--- src/rtl/alu_sequencer.sv ---
// alu_sequencer
//
// Initiator-side controller for a small combinational ALU. It holds a
// four-entry register file (R0..R3), accepts one 8-bit instruction at a time
// over a valid/ready handshake, drives the ALU opcode and operands for one
// EXEC cycle, and writes the ALU result back at the end of that cycle.
// Every instruction takes exactly three cycles: IDLE (accept), EXEC, WB.
//
// Instruction word: [7:5] op, [4:3] xx (dest / M1 select),
//                   [2:1] yy (M0 select), [0] reserved.
//
// Ports
//   clk, rst_n        : clock (rising edge), asynchronous active-low reset
//   instr             : instruction word, sampled only at the accept edge
//   instr_valid/ready : instruction handshake; ready only in IDLE
//   data_in           : operand for load, written directly (ALU bypassed)
//   alu_opcode        : ALU opcode, 000 outside EXEC and for load
//   alu_m1, alu_m0    : ALU operands, R[xx] / R[yy] in EXEC, 0 otherwise
//   alu_result        : ALU result, consumed at the edge ending EXEC
//   alu_zero          : ALU zero flag, consumed at the edge ending EXEC
//   data_out          : store data, held until the next store
//   data_out_valid    : one-cycle pulse in WB of a store
//   done              : one-cycle pulse in WB of every instruction
//   zero_flag         : registered status flag
//   dbg_sel, dbg_data : combinational register file read port
//
// State | Meaning
// ------+----------------------------------------------------------
// IDLE  | ready for an instruction; ALU inputs parked at zero
// EXEC  | ALU driven from latched instruction; write-back at exit edge
// WB    | done (and data_out_valid for store) pulse; ALU parked

module alu_sequencer #(
    parameter int DATA_W = 4
) (
    input  logic              clk,
    input  logic              rst_n,
    input  logic [7:0]        instr,
    input  logic              instr_valid,
    output logic              instr_ready,
    input  logic [DATA_W-1:0] data_in,
    output logic [2:0]        alu_opcode,
    output logic [DATA_W-1:0] alu_m1,
    output logic [DATA_W-1:0] alu_m0,
    input  logic [DATA_W-1:0] alu_result,
    input  logic              alu_zero,
    output logic [DATA_W-1:0] data_out,
    output logic              data_out_valid,
    output logic              done,
    output logic              zero_flag,
    input  logic [1:0]        dbg_sel,
    output logic [DATA_W-1:0] dbg_data
);

    localparam logic [2:0] OP_NOP   = 3'b000;
    localparam logic [2:0] OP_SET   = 3'b001;
    localparam logic [2:0] OP_INC   = 3'b010;
    localparam logic [2:0] OP_DEC   = 3'b011;
    localparam logic [2:0] OP_LOAD  = 3'b100;
    localparam logic [2:0] OP_STORE = 3'b101;
    localparam logic [2:0] OP_ADD   = 3'b110;
    localparam logic [2:0] OP_COPY  = 3'b111;

    typedef enum logic [1:0] {
        IDLE = 2'd0,
        EXEC = 2'd1,
        WB   = 2'd2
    } state_t;

    state_t            state;
    state_t            state_nxt;

    // Only bits [7:1] of the instruction carry meaning.
    logic [6:0]        ir;
    logic              unused_instr_bit;

    logic [DATA_W-1:0] regs [4];

    logic [2:0]        ir_op;
    logic [1:0]        ir_xx;
    logic [1:0]        ir_yy;

    logic              accept;
    logic              wr_en;
    logic [DATA_W-1:0] wr_data;
    logic              zf_upd;
    logic              store_cap;

    assign unused_instr_bit = instr[0];

    assign ir_op = ir[6:4];
    assign ir_xx = ir[3:2];
    assign ir_yy = ir[1:0];

    assign dbg_data = regs[dbg_sel];

    // ------------------------------------------------------------------
    // Next-state and output decode
    // ------------------------------------------------------------------
    always_comb begin
        state_nxt      = state;
        // ready is gated by rst_n so it reads 0 for the whole reset window
        // and rises as soon as reset is released.
        instr_ready    = 1'b0;
        alu_opcode     = OP_NOP;
        alu_m1         = '0;
        alu_m0         = '0;
        done           = 1'b0;
        data_out_valid = 1'b0;

        unique case (state)
            IDLE: begin
                instr_ready = rst_n;
                if (instr_valid) begin
                    state_nxt = EXEC;
                end
            end
            EXEC: begin
                // Load bypasses the ALU, so the ALU sees a nop.
                alu_opcode = (ir_op == OP_LOAD) ? OP_NOP : ir_op;
                alu_m1     = regs[ir_xx];
                alu_m0     = regs[ir_yy];
                state_nxt  = WB;
            end
            WB: begin
                done           = 1'b1;
                data_out_valid = (ir_op == OP_STORE);
                state_nxt      = IDLE;
            end
            default: begin
                state_nxt = IDLE;
            end
        endcase
    end

    // ------------------------------------------------------------------
    // Write-back decode, evaluated in EXEC only
    // ------------------------------------------------------------------
    assign accept = (state == IDLE) && instr_valid;

    always_comb begin
        wr_en     = 1'b0;
        wr_data   = alu_result;
        zf_upd    = 1'b0;
        store_cap = 1'b0;

        if (state == EXEC) begin
            unique case (ir_op)
                OP_NOP: begin
                end
                OP_LOAD: begin
                    wr_en   = 1'b1;
                    wr_data = data_in;
                end
                OP_STORE: begin
                    zf_upd    = 1'b1;
                    store_cap = 1'b1;
                end
                OP_SET, OP_INC, OP_DEC, OP_ADD, OP_COPY: begin
                    wr_en  = 1'b1;
                    zf_upd = 1'b1;
                end
                default: begin
                end
            endcase
        end
    end

    // ------------------------------------------------------------------
    // Sequential state
    // ------------------------------------------------------------------
    always_ff @(posedge clk or negedge rst_n) begin
        if (!rst_n) begin
            state <= IDLE;
        end else begin
            state <= state_nxt;
        end
    end

    always_ff @(posedge clk or negedge rst_n) begin
        if (!rst_n) begin
            ir <= '0;
        end else if (accept) begin
            ir <= instr[7:1];
        end
    end

    always_ff @(posedge clk or negedge rst_n) begin
        if (!rst_n) begin
            for (int i = 0; i < 4; i++) begin
                regs[i] <= '0;
            end
        end else if (wr_en) begin
            regs[ir_xx] <= wr_data;
        end
    end

    always_ff @(posedge clk or negedge rst_n) begin
        if (!rst_n) begin
            zero_flag <= 1'b0;
        end else if (zf_upd) begin
            zero_flag <= alu_zero;
        end
    end

    always_ff @(posedge clk or negedge rst_n) begin
        if (!rst_n) begin
            data_out <= '0;
        end else if (store_cap) begin
            data_out <= alu_result;
        end
    end

endmodule
--- config.mk ---
export PLATFORM = asap7
export DESIGN_NAME = alu_sequencer
export DESIGN_NICKNAME = d
export VERILOG_FILES = /design/src/rtl/alu_sequencer.sv
export SDC_FILE = /design/constraint.sdc
export NUM_CORES = 1
export LEC_CHECK = 0
export BUFFER_PORTS_ARGS = -buffer_cell BUFx2_ASAP7_75t_R
export CAP_MARGIN = 40
export CORE_MARGIN = 1
export CORE_UTILIZATION = 25
export CORNER = BC
export DETAILED_ROUTE_END_ITERATION = 10
export PLACE_DENSITY = 0.44
export REMOVE_ABC_BUFFERS = 1
export SYNTH_ARGS = -nofsm -noshare
export SYNTH_HDL_FRONTEND = slang
export SYNTH_SLANG_ARGS = --single-unit
--- constraint.sdc ---
# times in ps, capacitances in fF
create_clock -name clk -period 181 [get_ports clk]
set_input_delay 9.05 -clock clk [delete_from_list [all_inputs] [get_ports clk]]
set_output_delay 9.05 -clock clk [all_outputs]
set_load 3 [all_outputs]
==> results.json, run 1 <==
{
  "maxCapViolations": 0,
  "slowest_stage": "DFFASRHQNx1",
  "violations": "negative hold slack, negative setup slack",
  "wl_m3_um": 304,
  "yosysWarnings": 1,
  "syn_inst": 221,
  "status": "finished with violations",
  "grt_max_degree": 31,
  "power_switching_mw": 0.567,
  "synthArstFlopShare_pct": 100,
  "rows": 40,
  "clockBufferDepth": 2,
  "leakagePower_nw": 21.6,
  "ys_ff_latch": 30,
  "cp.buffers_inverters": 2,
  "cp.required_ps": 172,
  "fin_nets": 349,
  "num_antenna_cells": 0,
  "drcViolationCount": 0,
  "crit_chain": "BUFx10 > NAND2x1 > OA211x2 > OA21x2 > BUFx6f",
  "numPortBuffers": 43,
  "area_delta_synth_final_pct": 36.6,
  "hp-class": "primary input to asynchronous set/reset pin",
  "yosys-top-cells-area": "DFFASRHQNx1, NAND2x1, OA211x2",
  "preCtsSetupSlack_ps": 8.15,
  "clkTransAtPathRegs_ps": 16,
  "pwr-share-comb_pct": 48.9,
  "ant_nets": 0,
  "slew_viol_final": 0,
  "regToRegEndpoint": "regs[8]$_DFFE_PN0P_",
  "ioPinCount": 45,
  "cp_slowest_stage_delay_ps": 43,
  "skew_ps": 2.66,
  "die_area_um2": 168,
  "cp-end-kind": "output pin",
  "dieWidth_um": 13.0,
  "ir_worst_vdd_mv": 8.34,
  "syn-cell-area_um2": 30.0,
  "fp.coreArea_um2": 118,
  "grt_use_total_pct": 4.92,
  "yosysMostFrequentCell": "DFFASRHQNx1",
  "reg2regPathDepth": 5,
  "rsz0062_at_grt": "true",
  "layout_min_cycle_time_ps": 188,
  "power_frac_clock_pct": 15.5,
  "start_util_pct": 25.4,
  "intPower_mw": 0.910,
  "fillers": 605,
  "drt-initial-drc-count": 34,
  "synth_area_leader_cell": "DFFASRHQNx1",
  "firstDrtPassIters": 3,
  "finalHoldViolCount": 3,
  "yosysTopAreaCellShare_pct": 37.9,
  "finalWorstSetupSlack_ps": -7.50,
  "slew_headroom_pct": 77.8,
  "die_h_um": 13.0,
  "globalRouteOverflowTotal": 0,
  "period_share_pct": 104,
  "vias_per_cell": 5.75,
  "p_total_mw": 1.48,
  "cts_root_buf": "BUFx4",
  "yosys.cell_types.count": 22,
  "ys.flop_type": "DFFASRHQNx1",
  "hpwl_um": 502,
  "path_max_fanout": 28,
  "yosysSeqAreaShare_pct": 37.9,
  "grt_pass1_wl_mm": 1.06,
  "worst_pin_slew_ps": 70.9,
  "vias": 2347,
  "clk_latency_ps": 40,
  "globalplace.congestion": 0.542,
  "seqPwrFrac_pct": 35.6,
  "cts_buffers": 5,
  "grt_pass1_vias": 2154,
  "start_kind": "flip-flop",
  "switching_share_pct": 38.4,
  "crit_family": "compound AO/OA/AOI/OAI gates",
  "wire_per_inst_um": 1.67,
  "h-tree-depth": 2,
  "p_per_area_nw_per_um2": 36100,
  "fmax_mhz": 5310,
  "m4_wirelength_um": 56,
  "avgSynthCellArea_um2": 0.136,
  "routed_wl_um": 680,
  "worstPathArrival_ps": 179,
  "fin_hold_ws_ps": -0.958,
  "cts.sinks": 30,
  "wl_m2_um": 308,
  "cts_tree": "built",
  "setup_viol": 4,
  "drive_above_1_share_pct": 44.8,
  "rrSetupSlack_ps": 5,
  "synth_common_cells": "DFFASRHQNx1, NAND2x1, INVx1",
  "path_class": "flip-flop to output pin",
  "rr_startpoint": "ir[4]$_DFFE_PN0P_"
}
[per-stage QoR]
| stage | area (µm²) | TNS (ps) | utilization [%] | instances |
|---|---|---|---|---|
| 2_1_floorplan | 29.6 | -376 | - | 232 |
| 3_3_place_gp | 36.3 | 0 | 30.8 | 367 |
| 3_5_place_dp | 36.3 | 0 | 30.8 | 367 |
| 4_1_cts | 40.1 | -23.5 | 34.0 | 405 |
| 5_1_grt | 40.9 | -66.3 | 34.8 | 408 |
| 6_report | 40.9 | -27.4 | 34.8 | 408 |
[power by group through the flow]
stage / logic [mW] / clock network (mW) / registers (mW)
floorplan: 0.462 / 0 / 0.558
global placement: 0.653 / 0 / 0.533
detailed placement: 0.656 / 0 / 0.533
CTS: 0.703 / 0.232 / 0.527
global route: 0.760 / 0.239 / 0.537
finish: 0.723 / 0.229 / 0.525
[layer usage]
layer | vias to the layer above | GRT usage (%) | share of wire [%]
M1 | 952 | - | -
M2 | 1283 | 12.2 | 45
M3 | 94 | 9.00 | 45
M4 | 18 | 2.23 | 8.2
M5 | 0 | 0.717 | 1.5
M6 | 0 | 0 | 0
M7 | - | 0 | 0
[logic make-up (layout without fill, tap and decap cells)]
logic type	Yosys count	in the layout	share of synthesized area, %
XOR/XNOR	1	1	0.584
AO/OA/AOI/OAI	65	65	24.7
buffers and inverters	47	125	9.63
flip-flops	30	30	37.9
AND/OR/NAND/NOR	77	77	27.0
other	1	30	0.146
[sequential cells by signal, indices dropped and copies added, names as in the netlist]
| register | count |
|---|---|
| data_out | 4 |
| state | 2 |
| ir | 7 |
| zero_flag | 1 |
| regs | 16 |
[tightest hold or removal path: cells and delay by family]
family,cells,cell delay (ps)
buf+inv,3,55
[repair_timing]
item	4_1_cts	5_1_grt
endpoints found under the hold margin	58	0
pin swaps	0	5
setup buffers	4	2
hold buffers	26	0
setup endpoints to repair	9	26
gates resized for setup	19	11
gates cloned	0	1
[worst max-delay path by stage]
stage                            startpoint              endpoint  slack, ps  cells past startpoint
after detailed placement  ir[4]$_DFFE_PN0P_  regs[14]$_DFFE_PN0P_          8                      5
after CTS                 ir[3]$_DFFE_PN0P_             alu_m1[0]         -7                      5
final                     ir[3]$_DFFE_PN0P_             alu_m1[2]         -7                      5
after floorplan           ir[2]$_DFFE_PN0P_             alu_m1[3]        -36                      3
after global placement    ir[4]$_DFFE_PN0P_  regs[10]$_DFFE_PN0P_          9                      5
after global routing      ir[3]$_DFFE_PN0P_             alu_m1[2]        -15                      5
[cell usage in the layout (no fill, tap or decap), types with 3 or more instances in the layout]
master / n
DFFASRHQNx1: 30
BUFx2: 60
AOI22x1: 16
BUFx6f: 10
NAND2x2: 3
NAND2x1: 27
NOR2x1: 13
TIEHIx1: 30
AND3x1: 6
OR5x1: 5
BUFx4: 5
NAND3x2: 4
BUFx8: 3
AND4x2: 6
AO21x1: 16
OA21x2: 12
OA211x2: 21
BUFx3: 15
INVx2: 3
AND4x1: 10
INVx1: 26
[area by class of cell]
type,count,area (µm²),area share (%)
clock buffers,8,1.04,2.53
well taps,80,2.33,5.70
multi-input cells,143,15.8,38.7
repair buffers,88,7.73,18.9
inverters,29,1.31,3.21
tie cells,30,1.31,3.21
flip-flops and latches,30,11.4,27.8
(Power assumes the default switching activity.)
==> run 2, diff against run 1 <==
--- a/config.mk
+++ b/config.mk
@@ -11,7 +11,7 @@
 export CORE_UTILIZATION = 25
 export CORNER = BC
 export DETAILED_ROUTE_END_ITERATION = 10
-export PLACE_DENSITY = 0.44
+export PLACE_DENSITY = 0.46
 export REMOVE_ABC_BUFFERS = 1
 export SYNTH_ARGS = -nofsm -noshare
 export SYNTH_HDL_FRONTEND = slang
==> constraint.sdc (replaced) <==
# times in ps, capacitances in fF
create_clock -name clk -period 170 [get_ports clk]
set_input_delay 8.5 -clock clk [delete_from_list [all_inputs] [get_ports clk]]
set_output_delay 8.5 -clock clk [all_outputs]
set_load 3 [all_outputs]
==> run 2 against run 1 <==
Against the previous run:
- the run ends with negative setup slack unresolved
- routed wire length decreased by 0.88%
- worst setup slack worse by 8.0 ps
- clock power down 21%
- count of clock-buffer cells in the layout down 2
- power grew 8.4%
- first-iteration DRC count rose by 74%
==> results.json, run 2 (synthesis gave the netlist of run 1 again) <==
{
  "area_delta_synth_final_pct": 40.4,
  "cp.buffers_inverters": 2,
  "numPortBuffers": 43,
  "fp.coreArea_um2": 118,
  "ant_nets": 0,
  "cts_buffers": 5,
  "path_class": "flip-flop to output pin",
  "fmax_mhz": 5390,
  "dieWidth_um": 13.0,
  "hp-class": "primary input to asynchronous set/reset pin",
  "rsz0062_at_grt": "true",
  "drt-initial-drc-count": 59,
  "cp.required_ps": 162,
  "slowest_stage": "DFFASRHQNx1",
  "cp-end-kind": "output pin",
  "setup_viol": 11,
  "leakagePower_nw": 22.6,
  "drcViolationCount": 0,
  "crit_family": "compound AO/OA/AOI/OAI gates",
  "violations": "negative setup slack",
  "grt_pass1_wl_mm": 1.07,
  "slew_headroom_pct": 78.7,
  "num_antenna_cells": 0,
  "p_total_mw": 1.60,
  "clkTransAtPathRegs_ps": 14,
  "globalplace.congestion": 0.540,
  "status": "finished with violations",
  "final_common_cell": "BUFx2",
  "worst_pin_slew_ps": 68.0,
  "fin_nets": 362,
  "wl_m2_um": 293,
  "grt_use_total_pct": 5.00,
  "cp_slowest_stage_delay_ps": 43,
  "rrSetupSlack_ps": 4,
  "grt_max_degree": 31,
  "hpwl_um": 510,
  "start_util_pct": 25.4,
  "vias": 2401,
  "largestRegisters": "regs (16), ir (7), data_out (4)",
  "cts.sinks": 30,
  "ioPinCount": 45,
  "fin_area_um2": 42.1,
  "skew_ps": 2.15,
  "finalHoldViolCount": 0,
  "die_h_um": 13.0,
  "fin_cells": 419,
  "rows": 40,
  "place_area_um2": 36.7,
  "clockBufferDepth": 2,
  "top_register": "regs",
  "globalRouteOverflowTotal": 0,
  "clk_latency_ps": 40,
  "cts_tree": "built",
  "regToRegEndpoint": "regs[1]$_DFFE_PN0P_",
  "worstPathArrival_ps": 177,
  "largest_reg_flops": 16,
  "start_kind": "flip-flop",
  "m4_wirelength_um": 50,
  "routed_wl_um": 674,
  "maxCapViolations": 0,
  "rr_startpoint": "ir[4]$_DFFE_PN0P_",
  "firstDrtPassIters": 3,
  "finalWorstSetupSlack_ps": -15.5,
  "reg2regPathDepth": 5,
  "cts_root_buf": "BUFx4",
  "h-tree-depth": 2,
  "p_per_area_nw_per_um2": 38000,
  "path_max_fanout": 28,
  "wl_m3_um": 317,
  "grt_pass1_vias": 2194,
  "crit_chain": "BUFx10 > NAND2x1 > OA211x2 > OA21x2 > BUFx6f",
  "slew_viol_final": 0,
  "ir_worst_vdd_mv": 10.3,
  "vias_per_cell": 5.73,
  "layout_min_cycle_time_ps": 186,
  "placed_cells": 370,
  "wire_per_inst_um": 1.61,
  "period_share_pct": 109,
  "die_area_um2": 168,
  "final_cell_mix": "BUFx2, DFFASRHQNx1, TIEHIx1",
  "drive_above_1_share_pct": 47.8
}
[run 2: power breakdown]
part	internal (mW)	leakage (nW)	switching [mW]
Sequential	0.420	3.60	0.121
Clock	0.0966	0.533	0.0847
Combinational	0.473	18.5	0.405
[run 2: through the flow]
step / worst slack, ps / utilization, % / hold WS [ps] / setup TNS (ps)
finish: -15.5 / 35.7 / 2.99 / -93.9
global route: -20.6 / 35.7 / 3.44 / -157
CTS: -15.0 / 34.4 / 3.29 / -122
detailed placement: 2.00 / 31.1 / 23.4 / 0
global placement: 3.45 / 31.1 / 23.3 / 0
floorplan: -46.5 / - / -8.40 / -594
[run 2: cell type report]
cell class                      instances  area, µm²
Clock buffer                            6      0.685
Multi-Input combinational cell        143       16.1
Tie cell                               30       1.31
Fill cell                             620       75.7
Inverter                               29       1.30
Tap cell                               80       2.33
Timing Repair Buffer                  101       8.98
Sequential cell                        30       11.4
[run 2: what timing repair did]
item                                   CTS  global route
hold buffers                            26             0
pin swaps                                1             1
setup endpoints to repair               11            31
cloned                                   0             0
endpoints found under the hold margin   59             0
gates resized for setup                 32             7
setup buffers                            2            15
[run 2: routing by layer]
layer	vias to the layer above	global-route usage (%)	share of wire, %
M1	976	-	-
M7	-	0	0
M4	26	1.87	7.4
M5	0	1.01	2.1
M3	107	9.52	47
M2	1292	12.1	43
M6	0	0	0
[run 2: worst register-to-register path, stage delays in order, from the launching register on]
cell and delay [ps]:
DFFASRHQNx1 50, BUFx6f 18, NAND2x2 10, OR5x1 44
AND4x1 20, AOI22x1 11
[run 2: worst max-delay path by stage]
stage	depth (start not counted)	startpoint	endpoint	slack [ps]
final	5	ir[3]$_DFFE_PN0P_	alu_m1[2]	-16
after global placement	5	ir[4]$_DFFE_PN0P_	regs[6]$_DFFE_PN0P_	3
after CTS	5	ir[3]$_DFFE_PN0P_	alu_m1[2]	-15
after global routing	5	ir[3]$_DFFE_PN0P_	alu_m1[0]	-21
after detailed placement	5	ir[4]$_DFFE_PN0P_	regs[6]$_DFFE_PN0P_	2
after floorplan	3	ir[2]$_DFFE_PN0P_	alu_m1[3]	-46
==> run 3, diff against run 2 <==
--- a/config.mk
+++ b/config.mk
@@ -11,7 +11,7 @@
 export CORE_UTILIZATION = 25
 export CORNER = BC
 export DETAILED_ROUTE_END_ITERATION = 10
-export PLACE_DENSITY = 0.46
+export PLACE_DENSITY = 0.44
 export REMOVE_ABC_BUFFERS = 1
 export SYNTH_ARGS = -nofsm -noshare
 export SYNTH_HDL_FRONTEND = slang
==> constraint.sdc (replaced) <==
# times in ps, capacitances in fF
create_clock -name clk -period 217 [get_ports clk]
set_input_delay 10.85 -clock clk [delete_from_list [all_inputs] [get_ports clk]]
set_output_delay 10.85 -clock clk [all_outputs]
set_load 3 [all_outputs]
==> run 3 against run 2 <==
Against the previous run:
- the flow now finishes without violations
- final cell count down 5.5%
- power down 27%
- worst hold slack worse by 1.6 ps
- flip-flop and latch count unchanged
- register-to-register slack better by 30 ps
- cell area down 8.1%
- critical path depth unchanged
- worst setup slack better by 41 ps
==> results.json, run 3 (synthesis gave the netlist of run 1 again) <==
{
  "period_share_pct": 88.2,
  "status": "completed",
  "p_total_mw": 1.17,
  "rsz0062_at_grt": "false",
  "cts_resized": 0,
  "numPortBuffers": 43,
  "fillers": 584,
  "globalplace.congestion": 0.533,
  "maxCapViolations": 0,
  "die_h_um": 13.0,
  "finalHoldViolCount": 0,
  "grt_pass1_vias": 2136,
  "ant_nets": 0,
  "drt-initial-drc-count": 64,
  "fin_area_um2": 38.7,
  "top_register": "regs",
  "firstDrtPassIters": 2,
  "cts_tree": "built",
  "cp-end-kind": "output pin",
  "grt_pass1_wl_mm": 1.06,
  "area_delta_synth_final_pct": 29.1,
  "slew_headroom_pct": 69.9,
  "vias_per_cell": 5.84,
  "regToRegEndpoint": "data_out[2]$_DFFE_PN0P_",
  "routed_wl_um": 665,
  "die_area_um2": 168,
  "cts_root_buf": "BUFx4",
  "worstPathArrival_ps": 180,
  "fin_tns_setup_ps": 0,
  "wire_per_inst_um": 1.68,
  "start_kind": "flip-flop",
  "leakagePower_nw": 19.0,
  "path_max_fanout": 28,
  "setup_viol": 0,
  "fin_hold_ws_ps": 1.42,
  "rows": 40,
  "start_util_pct": 25.4,
  "drive_above_1_share_pct": 41.5,
  "fp.coreArea_um2": 118,
  "post-cts-setup-buffers": 0,
  "finalWorstSetupSlack_ps": 25.7,
  "slew_viol_final": 0,
  "hp-class": "primary input to asynchronous set/reset pin",
  "skew_ps": 1.85,
  "startpoint": "ir[3]$_DFFE_PN0P_",
  "rrSetupSlack_ps": 34,
  "hpwl_um": 506,
  "fmax_mhz": 5230,
  "setup.worst_path.end": "alu_m1[2]",
  "drcViolationCount": 0,
  "grt_max_degree": 31,
  "num_antenna_cells": 0,
  "cts_buffers": 5,
  "clk_latency_ps": 40,
  "ioPinCount": 45,
  "h-tree-depth": 2,
  "largestRegisters": "regs (16), ir (7), data_out (4)",
  "fin_nets": 337,
  "globalRouteOverflowTotal": 0,
  "clkTransAtPathRegs_ps": 14,
  "final_common_cell": "BUFx2",
  "final_cell_mix": "BUFx2, DFFASRHQNx1, TIEHIx1",
  "dieWidth_um": 13.0,
  "cts.sinks": 30,
  "cp.required_ps": 206,
  "clockBufferDepth": 2,
  "rr_startpoint": "state[1]$_DFFE_PN0P_",
  "vias": 2312,
  "layout_min_cycle_time_ps": 191,
  "largest_reg_flops": 16,
  "place_area_um2": 36.0,
  "ir_worst_vdd_mv": 8.23,
  "grt_use_total_pct": 4.93,
  "p_per_area_nw_per_um2": 30200,
  "path_class": "flip-flop to output pin",
  "worst_pin_slew_ps": 96.4,
  "reg2regPathDepth": 4,
  "preCtsSetupSlack_ps": 38.2
}
## run 3: worst max-delay path, stage by stage (launching register included)
cell and delay [ps]:
DFFASRHQNx1 43, BUFx6f 25, NAND2x1 8, OA211x2 26, OA21x2 17, BUFx2 16
## run 3: cell type report
class,count,area [µm²],share of cell area [%]
tie,30,1.31,3.39
inverter,29,1.28,3.32
multi-input combinational,143,15.7,40.5
timing repair buffer,76,5.73,14.8
tap,80,2.33,6.03
clock buffer,8,0.991,2.56
sequential,30,11.4,29.4
## run 3: timing repair
| item | 4_1_cts | 5_1_grt |
|---|---|---|
| hold buffers | 24 | 0 |
| hold endpoints to repair | 50 | 0 |
| setup endpoints to repair | 0 | 0 |
## run 3: metrics by stage
step | instances | util [%]
floorplan | 232 | -
global route | 396 | 32.8
finish | 396 | 32.8
global placement | 364 | 30.5
CTS | 396 | 32.8
detailed placement | 364 | 30.5
## run 3: worst min-delay path by stage
stage / to
2_1_floorplan: data_out[0]$_DFFE_PN0P_
3_3_place_gp: ir[5]$_DFFE_PN0P_
3_5_place_dp: ir[4]$_DFFE_PN0P_
4_1_cts: zero_flag$_DFFE_PN0P_
5_1_grt: zero_flag$_DFFE_PN0P_
6_report: ir[6]$_DFFE_PN0P_
## run 3: per-layer routing
metal  track usage (%)  routed length, µm
M2                12.1                299
M6                   0                  0
M3                9.15                305
M7                   0                  0
M4                1.96                 47
M5               0.964                 12
## run 3: power breakdown
group          leakage, nW  switching [mW]  internal, mW
logic                 14.5           0.281         0.270
clock network        0.805          0.0730         0.112
registers             3.60           0.105         0.329
total                 19.0           0.459         0.711
